**config.mk**
```make
export PLATFORM = ihp-sg13g2
export DESIGN_NAME = sevseg_scan
export DESIGN_NICKNAME = d
export VERILOG_FILES = /design/src/rtl/sevseg_scan.sv
export SDC_FILE = /design/constraint.sdc
export NUM_CORES = 1
export LEC_CHECK = 0
export BUFFER_PORTS_ARGS = -buffer_cell sg13g2_buf_2
export CORE_ASPECT_RATIO = 0.5
export CORE_MARGIN = 20
export CORE_UTILIZATION = 45
export DETAILED_ROUTE_END_ITERATION = 8
export PLACE_DENSITY = 0.65
export SYNTH_ARGS = -nofsm -noshare
export SYNTH_HDL_FRONTEND = slang
export SYNTH_SLANG_ARGS = --single-unit
```
**constraint.sdc**
```tcl
create_clock -name clk -period 1.7 [get_ports clk]
set_input_delay 0.17 -clock clk [delete_from_list [all_inputs] [get_ports clk]]
set_output_delay 0.17 -clock clk [all_outputs]
set_load 0.01 [all_outputs]
```
**src/rtl/sevseg_scan.sv**
```systemverilog
// -----------------------------------------------------------------------------
// sevseg_scan
//
// Multiplexed seven-segment display driver. It time-division scans DIGITS
// digits from one shared segment bus and decodes full hex 0-F. It supports
// per-digit decimal points, optional leading-zero blanking and selectable
// output polarity.
//
// New values are loaded into a shadow register. The shadow is copied into the
// displayed register only at the frame wrap, so a frame never mixes old and
// new digits.
//
// Parameters
//   DIGITS         number of scanned digits (1..8)
//   REFRESH_DIV    clock cycles each digit stays lit (>= 2)
//   SEG_ACTIVE_LOW 1: a lit segment / decimal point is driven 0
//   AN_ACTIVE_LOW  1: the selected digit enable is driven 0
//
// Ports
//   clk       single clock, rising edge
//   rst       synchronous, active-high reset
//   load      one-cycle strobe capturing value / dp_in
//   value     hex nibbles, value[3:0] is digit 0 (rightmost)
//   dp_in     decimal point request per digit
//   blank_lz  level input enabling leading-zero blanking
//   seg       segment drive, seg[0]=a .. seg[6]=g
//   dp        decimal point drive for the selected digit
//   an        one-hot digit enables
//   frame     one-cycle pulse when digit 0 of a new frame is first shown
// -----------------------------------------------------------------------------
module sevseg_scan #(
    parameter int DIGITS         = 4,
    parameter int REFRESH_DIV    = 50000,
    parameter bit SEG_ACTIVE_LOW = 1'b1,
    parameter bit AN_ACTIVE_LOW  = 1'b1
) (
    input  logic                clk,
    input  logic                rst,
    input  logic                load,
    input  logic [4*DIGITS-1:0] value,
    input  logic [DIGITS-1:0]   dp_in,
    input  logic                blank_lz,
    output logic [6:0]          seg,
    output logic                dp,
    output logic [DIGITS-1:0]   an,
    output logic                frame
);

    localparam int IDX_W = (DIGITS > 1) ? $clog2(DIGITS) : 1;
    localparam int CNT_W = $clog2(REFRESH_DIV);

    localparam logic [IDX_W-1:0]  IDX_LAST = IDX_W'(DIGITS - 1);
    localparam logic [CNT_W-1:0]  CNT_LAST = CNT_W'(REFRESH_DIV - 1);

    // Inactive output levels, used while in reset.
    localparam logic [6:0]        SEG_OFF = {7{SEG_ACTIVE_LOW}};
    localparam logic              DP_OFF  = SEG_ACTIVE_LOW;
    localparam logic [DIGITS-1:0] AN_OFF  = {DIGITS{AN_ACTIVE_LOW}};

    // Segment pattern for a hex nibble, active-high, bit 0 = a .. bit 6 = g.
    function automatic logic [6:0] hex_to_seg(input logic [3:0] nib);
        logic [6:0] s;
        case (nib)
            4'h0:    s = 7'h3F;
            4'h1:    s = 7'h06;
            4'h2:    s = 7'h5B;
            4'h3:    s = 7'h4F;
            4'h4:    s = 7'h66;
            4'h5:    s = 7'h6D;
            4'h6:    s = 7'h7D;
            4'h7:    s = 7'h07;
            4'h8:    s = 7'h7F;
            4'h9:    s = 7'h6F;
            4'hA:    s = 7'h77;
            4'hB:    s = 7'h7C;
            4'hC:    s = 7'h39;
            4'hD:    s = 7'h5E;
            4'hE:    s = 7'h79;
            default: s = 7'h71;
        endcase
        return s;
    endfunction

    // Scan state. The dwell timer is a down-counter. It reloads at its
    // terminal count, which is the cycle the scan index moves on.
    logic [CNT_W-1:0]    tmr_q, tmr_d;
    logic [IDX_W-1:0]    idx_q, idx_d;
    logic                wrap_q, wrap_d;

    // Displayed and pending (shadow) data
    logic [4*DIGITS-1:0] disp_val_q, disp_val_d;
    logic [DIGITS-1:0]   disp_dp_q, disp_dp_d;
    logic [4*DIGITS-1:0] pend_val_q, pend_val_d;
    logic [DIGITS-1:0]   pend_dp_q, pend_dp_d;
    logic                pend_v_q, pend_v_d;

    // Registered outputs
    logic [6:0]          seg_q, seg_d;
    logic                dp_q, dp_d;
    logic [DIGITS-1:0]   an_q, an_d;
    logic                frame_q, frame_d;

    logic                tc;
    logic                wrap;

    logic [3:0]          nib_sel;
    logic                dp_sel;
    logic                blank_sel;
    logic [DIGITS-1:0]   an_sel;
    logic [6:0]          seg_lit;

    // -------------------------------------------------------------------------
    // Scan timer, index and shadow register
    // -------------------------------------------------------------------------
    always_comb begin
        tc   = (tmr_q == '0);
        wrap = tc && (idx_q == IDX_LAST);

        tmr_d = tc ? CNT_LAST : (tmr_q - CNT_W'(1));

        idx_d = idx_q;
        if (tc) begin
            idx_d = (idx_q == IDX_LAST) ? '0 : (idx_q + IDX_W'(1));
        end

        disp_val_d = disp_val_q;
        disp_dp_d  = disp_dp_q;
        pend_val_d = pend_val_q;
        pend_dp_d  = pend_dp_q;
        pend_v_d   = pend_v_q;

        if (wrap) begin
            // A load on the wrap edge bypasses the shadow. It would otherwise
            // miss this commit and wait a whole extra frame.
            if (load) begin
                disp_val_d = value;
                disp_dp_d  = dp_in;
            end else if (pend_v_q) begin
                disp_val_d = pend_val_q;
                disp_dp_d  = pend_dp_q;
            end
            pend_v_d = 1'b0;
        end else if (load) begin
            pend_val_d = value;
            pend_dp_d  = dp_in;
            pend_v_d   = 1'b1;
        end

        // Remember the wrap so the output stage can flag the first cycle of
        // the new frame. Reset clears it, so no pulse follows a reset.
        wrap_d = wrap;
    end

    // -------------------------------------------------------------------------
    // Output decode. Works from the registered scan state, so the pins trail
    // the internal index by one cycle.
    // -------------------------------------------------------------------------
    always_comb begin
        nib_sel   = 4'h0;
        dp_sel    = 1'b0;
        blank_sel = 1'b0;
        an_sel    = '0;

        for (int i = 0; i < DIGITS; i++) begin
            if (idx_q == IDX_W'(i)) begin
                nib_sel   = disp_val_q[4*i +: 4];
                dp_sel    = disp_dp_q[i];
                an_sel[i] = 1'b1;
                // A digit is a leading zero when it and every digit above it
                // are zero. Digit 0 always shows.
                blank_sel = blank_lz && (i != 0) && ((disp_val_q >> (4*i)) == '0);
            end
        end

        seg_lit = blank_sel ? 7'h00 : hex_to_seg(nib_sel);

        seg_d   = SEG_ACTIVE_LOW ? ~seg_lit : seg_lit;
        dp_d    = SEG_ACTIVE_LOW ? ~dp_sel  : dp_sel;
        an_d    = AN_ACTIVE_LOW  ? ~an_sel  : an_sel;
        frame_d = wrap_q;
    end

    // -------------------------------------------------------------------------
    // Registers
    // -------------------------------------------------------------------------
    always_ff @(posedge clk) begin
        if (rst) begin
            tmr_q      <= CNT_LAST;
            idx_q      <= '0;
            wrap_q     <= 1'b0;
            disp_val_q <= '0;
            disp_dp_q  <= '0;
            pend_val_q <= '0;
            pend_dp_q  <= '0;
            pend_v_q   <= 1'b0;
            seg_q      <= SEG_OFF;
            dp_q       <= DP_OFF;
            an_q       <= AN_OFF;
            frame_q    <= 1'b0;
        end else begin
            tmr_q      <= tmr_d;
            idx_q      <= idx_d;
            wrap_q     <= wrap_d;
            disp_val_q <= disp_val_d;
            disp_dp_q  <= disp_dp_d;
            pend_val_q <= pend_val_d;
            pend_dp_q  <= pend_dp_d;
            pend_v_q   <= pend_v_d;
            seg_q      <= seg_d;
            dp_q       <= dp_d;
            an_q       <= an_d;
            frame_q    <= frame_d;
        end
    end

    assign seg   = seg_q;
    assign dp    = dp_q;
    assign an    = an_q;
    assign frame = frame_q;

endmodule
```
==> results of run 1 <==
[layout make-up]
type,count,area (sq um)
Fill cell,679,5270
Sequential cell,73,3580
Multi-Input combinational cell,240,2680
Clock buffer,17,749
Timing Repair Buffer,65,557
Tie cell,73,530
Clock inverter,7,38.1
Inverter,3,16.3
[flip-flops by register name (all words and copies together) (netlist names)]
register,count
an,4
disp_dp_q,4
disp_val_q,16
dp,1
frame,1
frame_d,1
idx_q,2
pend_dp_q,4
pend_v_q,1
pend_val_q,16
seg,7
tmr_q,16
[report_power, final]
group	total (uW)	switching, uW	internal [uW]
sequential	2340	14.7	2320
combinational	176	82.9	93.3
clock	2000	583	1420
[worst max-delay path, cell delays in order, from the launching register on]
cell and delay [ns]:
dfrbpq_1 0.21, or3_1 0.18, or4_2 0.28, o21ai_1 0.16
buf_8 0.14, buf_1 0.15, mux2_1 0.20, nor2b_1 0.07
[Yosys cell counts, drive strengths merged]
| cell type | count |
|---|---|
| mux2 | 40 |
| buf | 18 |
| nand2b | 4 |
| mux4 | 5 |
| o21ai | 14 |
| tiehi | 1 |
| xor2 | 4 |
| a21o | 1 |
| or4 | 1 |
| nor3 | 25 |
| a21oi | 4 |
| inv | 3 |
| dfrbpq | 73 |
| or2 | 4 |
| nand3 | 13 |
| nand3b | 4 |
| nor4 | 6 |
| nand4 | 2 |
| xnor2 | 3 |
| nand2 | 15 |
| nor2b | 28 |
| or3 | 7 |
| nor2 | 57 |
| and2 | 3 |
[through the flow]
| step | total power (uW) | hold WS, ns |
|---|---|---|
| 2_1_floorplan | 2480 | 0.246 |
| 5_1_grt | 4630 | 0.106 |
| 4_1_cts | 4540 | 0.116 |
| 6_report | 4520 | 0.128 |
| 3_3_place_gp | 2520 | 0.255 |
| 3_5_place_dp | 2530 | 0.255 |
[path summary, 6_finish.rpt]
check / startpoint / endpoint / slack (ns)
hold / removal: rst / seg[6] / 0.13
setup reg to reg: tmr_q[10] / pend_val_q[10] / 0.19
setup / recovery: tmr_q[10] / pend_val_q[10] / 0.19
hold reg to reg: frame_d / frame / 0.26
[cells by family after synthesis]
group / after synthesis / synth area share
buffers and inverters: 21 / 0.0309
xor gates and xnor gates: 7 / 0.0157
other: 1 / 0.00112
DFF: 73 / 0.554
and+or+nand+nor: 169 / 0.229
AOI/OAI and AO/OA: 19 / 0.0272
muxes: 45 / 0.142
[routing by layer]
metal   GRT usage  vias to the layer above  wire, um
Metal5          0                        -         0
Metal2      0.148                     1147      5970
Metal3     0.0992                       33      5030
Metal4          0                        0       171
Metal1          -                     1421         -
==> out/metrics.yaml, run 1 <==
timing:
  rsz0062_at_grt: "no"
  slew_headroom: 0.891
  worstMarginPinSlew_ns: 0.274
  fmaxAchievable_ghz: 0.664
  finalCritPeriodShare: 0.886
  setup_tns_ns: 0
  fin_ws_ns: 0.194
  setup_violations: 0
  final_hold_viol_count: 0
  skew_ns: 0.00566
  drv_fanout: 1
  drv_slew: 0
  finalCriticalPeriod_ns: 1.51
finish:
  finalNonFillerCells: 478
  finish.utilization: 0.607
  antenna_cells: 0
  final_cell_mix: "73 x dfrbpq_1, 73 x tiehi, 57 x nor2_1, 40 x mux2_1, 38 x buf_2"
  area_growth_pct: 26.1
  drive_above_1_share: 0.128
  nets: 497
  final_area_sq_um: 8140
grt:
  antenna_found_initial: 0
  grt_max_degree: 17
  grt_pass1_wl_um: 18000
  overflow: 0
  grtUsageTotal: 0.0603
  grt_pass1_vias: 2867
placed_design:
  io_buffers: 36
  dp_hpwl_um: 8620
  placed_cells: 454
  dp_slack_ns: 0.212
  place_area_sq_um: 7360
  globalplace.congestion: 0.496
setup_path:
  cp.required_ns: 1.87
  cp_max_fo: 8
  start_kind: "register"
  r2r_cells: 7
  crit_type: "reg -> reg"
  critPathArrivalTime_ns: 1.68
  crit_path_end_kind: "register"
run:
  drv_cap: 0
drt:
  drc: 0
  vias_per_cell: 5.44
  routedWlPerCell_um: 23.4
  vias: 2601
  first_pass_iters: 4
  drtIter0Drc: 91
  ant_nets: 0
  routed_wl_um: 11200
hold_path:
  hold_path_depth: 2
  min_path_type: "in -> reg"
floorplan:
  placementRows: 21
  die_h_um: 125
  die_area_sq_um: 26100
  die_w_um: 209
  core_sq_um: 13400
  start_util: 0.482
  tap_cells: 0
  pin_count: 37
clocking:
  numCtsBuffers: 17
  ctsHoldBuffers: 0
  path_clk_slew_ns: 0.03
  cts_tree: "built"
  insertion_delay_ns: 0.29
  h-tree-depth: 4
  root_buffer: "buf_8"
  post_cts_resized: 0
  cts_setup_buffers: 0
  cts_sinks: 73
  cts_buffer_depth: 2
logic_synthesis:
  postSynthAreaPerCell_sq_um: 19.3
  syn_area_sq_um: 6460
  synth_seq_area_share: 0.554
  yosysTopAreaCell: "dfrbpq_1"
  synth_area_leaders: "dfrbpq_1 55%, mux2_1 11%, nor2_1 6.4%"
  synth_seq_cells: 73
  synth_top_area_frac: 0.554
  ys_types: 30
  synthCells: 335
  yosysWarnings: 1
power_and_ir_drop:
  peakVddDrop_uv: 4360
  powerDensity_nw_per_um2: 555
  p_leak_uw: 0.382
status:
  violations: "max-fanout violations"
  status: "finished, violations left"
Power figures use the tool's default switching activity.
==> run 2, diff against run 1 <==
--- a/config.mk
+++ b/config.mk
@@ -10,6 +10,7 @@
 export CORE_MARGIN = 20
 export CORE_UTILIZATION = 45
 export DETAILED_ROUTE_END_ITERATION = 8
+export MAX_ROUTING_LAYER = Metal4
 export PLACE_DENSITY = 0.65
 export SYNTH_ARGS = -nofsm -noshare
 export SYNTH_HDL_FRONTEND = slang
==> out/metrics.yaml, run 2 (same netlist as run 1, synthesis figures left out) <==
timing:
  setup_tns_ns: 0
  drv_fanout: 1
  fmaxAchievable_ghz: 0.658
  rsz0062_at_grt: "no"
  finalCriticalPeriod_ns: 1.52
  finalCritPeriodShare: 0.894
  skew_ns: 0.00779
  slew_headroom: 0.891
  fin_ws_ns: 0.180
  final_hold_viol_count: 0
  worstMarginPinSlew_ns: 0.272
  drv_slew: 0
  setup_violations: 0
setup_path:
  critPathArrivalTime_ns: 1.69
  slowest_delay_ns: 0.28
  cp_top_family: "simple AND/OR/NAND/NOR gates"
  critical_path_depth: 7
  cp_num_buf_inv: 2
  cp_max_fo: 8
  crit_path_cell_trace: "or3_1 -> or4_2 -> o21ai_1 -> buf_8 -> buf_1 -> mux2_1 -> nor2b_1"
  slowest_stage: "or4_2"
  critPathCapture: "pend_val_q[10]"
  reg2reg_slack_ns: 0.18
  start_kind: "register"
  r2r_cells: 7
  r2r_end: "pend_val_q[10]"
  cp.required_ns: 1.87
  crit_start: "tmr_q[10]"
  r2r_start: "tmr_q[10]"
  crit_path_end_kind: "register"
  crit_type: "reg -> reg"
grt:
  grtUsageTotal: 0.0837
  grt_pass1_vias: 2889
  overflow: 0
  antenna_found_initial: 0
  grt_max_degree: 17
  grt_pass1_wl_um: 18100
finish:
  antenna_cells: 0
  final_area_sq_um: 8140
  largestRegisters: "disp_val_q x16, pend_val_q x16, tmr_q x16"
  final_cell_mix: "73 x dfrbpq_1, 73 x tiehi, 57 x nor2_1, 40 x mux2_1, 38 x buf_2"
  area_growth_pct: 26.1
  drive_above_1_share: 0.128
  nets: 497
  nFillCells: 679
placed_design:
  dp_slack_ns: 0.212
  dp_hpwl_um: 8620
  io_buffers: 36
  globalplace.congestion: 0.613
  place_area_sq_um: 7360
clocking:
  root_buffer: "buf_8"
  cts_sinks: 73
  ctsHoldBuffers: 0
  path_clk_slew_ns: 0.03
  post_cts_resized: 0
  cts_setup_buffers: 0
  numCtsBuffers: 17
  insertion_delay_ns: 0.30
  h-tree-depth: 4
  cts_tree: "built"
  cts_buffer_depth: 2
drt:
  ant_nets: 0
  vias_per_cell: 5.39
  drtIter0Drc: 85
  first_pass_iters: 4
  vias: 2576
  routed_wl_um: 11200
  drc: 0
  routedWlPerCell_um: 23.3
floorplan:
  core_sq_um: 13400
  tap_cells: 0
  start_util: 0.482
  placementRows: 21
  die_h_um: 125
  die_area_sq_um: 26100
  pin_count: 37
  die_w_um: 209
power_and_ir_drop:
  powerDensity_nw_per_um2: 554
  p_leak_uw: 0.382
  peakVddDrop_uv: 4360
  power.total_uw: 4510
status:
  status: "finished, violations left"
  violations: "max-fanout violations"
run:
  drv_cap: 0
hold_path:
  min_path_type: "in -> reg"
run 2: cell counts in the layout (fill, tap and decap cells not counted):
Identical to the previous run, type by type.
run 2: area by class of cell:
cell class	count	area, sq um	share of cell area
multi-input combinational	240	2680	0.329
clock inverter	7	38.1	0.00468
sequential	73	3580	0.439
timing repair buffer	65	557	0.0684
tie	73	530	0.0651
clock buffer	17	749	0.0920
inverter	3	16.3	0.00201
run 2: stage by stage:
stage	utilization	instances	hold WS [ns]
floorplan	-	407	0.246
global placement	0.548	454	0.255
detailed placement	0.548	454	0.255
CTS	0.607	478	0.116
global route	0.607	478	0.109
finish	0.607	478	0.130
run 2: worst min-delay path by stage:
stage	start	endpoint	slack [ns]	cells after the start
3_5_place_dp	frame_d	frame	0.25	1
4_1_cts	rst	seg[6]	0.12	2
3_3_place_gp	frame_d	frame	0.26	1
6_report	rst	seg[6]	0.13	2
5_1_grt	rst	seg[6]	0.11	2
2_1_floorplan	frame_d	frame	0.25	1
run 2: where the power goes:
part / switching (uW) / internal (uW)
clock: 578 / 1420
sequential: 14.6 / 2320
combinational: 82.6 / 93.3
run 2: per-layer routing:
| metal | track usage | wire length [um] |
|---|---|---|
| Metal5 | - | 0 |
| Metal4 | 0 | 91 |
| Metal3 | 0.0988 | 5030 |
| Metal2 | 0.147 | 6030 |
run 2: worst reg2reg max path, stage delays in order (launching register included):
cell      delay, ns
dfrbpq_1       0.21
or3_1          0.18
or4_2          0.28
o21ai_1        0.17
buf_8          0.14
buf_1          0.15
mux2_1         0.19
nor2b_1        0.07
==> run 3, diff against run 2 <==
--- a/config.mk
+++ b/config.mk
@@ -8,10 +8,10 @@
 export BUFFER_PORTS_ARGS = -buffer_cell sg13g2_buf_2
 export CORE_ASPECT_RATIO = 0.5
 export CORE_MARGIN = 20
-export CORE_UTILIZATION = 45
+export CORE_UTILIZATION = 55
 export DETAILED_ROUTE_END_ITERATION = 8
 export MAX_ROUTING_LAYER = Metal4
-export PLACE_DENSITY = 0.65
+export PLACE_DENSITY = 0.77
 export SYNTH_ARGS = -nofsm -noshare
 export SYNTH_HDL_FRONTEND = slang
 export SYNTH_SLANG_ARGS = --single-unit
==> out/metrics.yaml, run 3 (same netlist as run 1, synthesis figures left out) <==
finish:
  nFillCells: 472
  final_cell_mix: "73 x dfrbpq_1, 73 x tiehi, 57 x nor2_1, 40 x mux2_1, 37 x buf_2"
  nets: 496
  drive_above_1_share: 0.128
  final_area_sq_um: 8140
  largestRegisters: "disp_val_q x16, pend_val_q x16, tmr_q x16"
  antenna_cells: 0
  area_growth_pct: 26.0
grt:
  grtUsageTotal: 0.0923
  grt_pass1_vias: 2917
  grt_max_degree: 17
  overflow: 0
  grt_pass1_wl_um: 17500
  antenna_found_initial: 0
setup_path:
  cp_max_fo: 6
  crit_path_cell_trace: "or3_1 -> or4_2 -> o21ai_1 -> buf_4 -> buf_1 -> mux2_1 -> nor2b_1"
  critPathArrivalTime_ns: 1.67
  crit_type: "reg -> reg"
  start_kind: "register"
  cp.required_ns: 1.87
  crit_path_end_kind: "register"
  slowest_stage: "or4_2"
  slowest_delay_ns: 0.28
timing:
  worstMarginPinSlew_ns: 0.304
  setup_violations: 0
  rsz0062_at_grt: "no"
  skew_ns: 0.00659
  slew_headroom: 0.879
  final_hold_viol_count: 0
  drv_slew: 0
  drv_fanout: 1
  finalCritPeriodShare: 0.886
  fmaxAchievable_ghz: 0.664
  finalCriticalPeriod_ns: 1.51
  fin_ws_ns: 0.193
  setup_tns_ns: 0
clocking:
  path_clk_slew_ns: 0.03
  numCtsBuffers: 17
  h-tree-depth: 4
  post_cts_resized: 0
  ctsHoldBuffers: 0
  root_buffer: "buf_8"
  insertion_delay_ns: 0.29
  cts_buffer_depth: 2
  cts_sinks: 73
  cts_setup_buffers: 0
  cts_tree: "built"
power_and_ir_drop:
  p_leak_uw: 0.232
  power.total_uw: 4490
  powerDensity_nw_per_um2: 552
  peakVddDrop_uv: 14200
status:
  violations: "max-fanout violations"
  status: "finished, violations left"
floorplan:
  die_area_sq_um: 22500
  placementRows: 19
  tap_cells: 0
  core_sq_um: 11000
  die_w_um: 193
  start_util: 0.589
  pin_count: 37
  die_h_um: 117
placed_design:
  dp_slack_ns: 0.215
  globalplace.congestion: 0.625
  dp_hpwl_um: 8230
  place_area_sq_um: 7350
  io_buffers: 36
run:
  drv_cap: 0
drt:
  drc: 0
  vias: 2618
  routedWlPerCell_um: 22.4
  ant_nets: 0
  routed_wl_um: 10700
  drtIter0Drc: 152
  vias_per_cell: 5.49
  first_pass_iters: 6
hold_path:
  min_path_type: "in -> reg"
[run 3: changes by cell type in the layout (fill, tap and decap cells not counted)]
cell / delta
buf_2: -1
buf_1: -1
buf_4: +1
[run 3: power by group]
| part | total, uW | internal (uW) | switching [uW] |
|---|---|---|---|
| sequential | 2340 | 2320 | 14.0 |
| combinational | 174 | 92.4 | 81.1 |
| clock | 1980 | 1420 | 563 |
[run 3: worst max-delay path, delay by kind of cell, from the launching register on]
family                 cells  cell delay, ns
AOI/OAI and AO/OA          1            0.15
buffers and inverters      2            0.31
DFF                        1            0.20
muxes                      1            0.19
and+or+nand+nor            3            0.54
[run 3: cell type report]
type,instances,area (sq um),area share
Multi-Input combinational cell,240,2680,0.329
Timing Repair Buffer,64,555,0.0682
Clock inverter,7,38.1,0.00468
Clock buffer,17,749,0.0920
Tie cell,73,530,0.0651
Inverter,3,16.3,0.00201
Sequential cell,73,3580,0.439
[run 3: stage by stage]
| step | cells | util | hold WS, ns |
|---|---|---|---|
| 4_1_cts | 477 | 0.743 | 0.129 |
| 3_5_place_dp | 453 | 0.671 | 0.260 |
| 3_3_place_gp | 453 | 0.671 | 0.252 |
| 2_1_floorplan | 407 | - | 0.246 |
| 5_1_grt | 477 | 0.743 | 0.125 |
| 6_report | 477 | 0.743 | 0.142 |
[run 3: metal layers]
| layer | vias to the layer above | track usage | routed length (um) |
|---|---|---|---|
| Metal5 | - | - | 0 |
| Metal2 | 1154 | 0.162 | 5660 |
| Metal1 | 1430 | - | - |
| Metal3 | 34 | 0.110 | 4870 |
| Metal4 | 0 | 0 | 158 |
[run 3: final timing paths]
| path | end | from | cells past startpoint | slack, ns |
|---|---|---|---|---|
| max reg2reg | pend_val_q[13] | tmr_q[10] | 7 | 0.19 |
| min reg2reg | frame | frame_d | 1 | 0.27 |
| min | pend_dp_q[1] | dp_in[1] | 3 | 0.14 |
| max | pend_val_q[13] | tmr_q[10] | 7 | 0.19 |
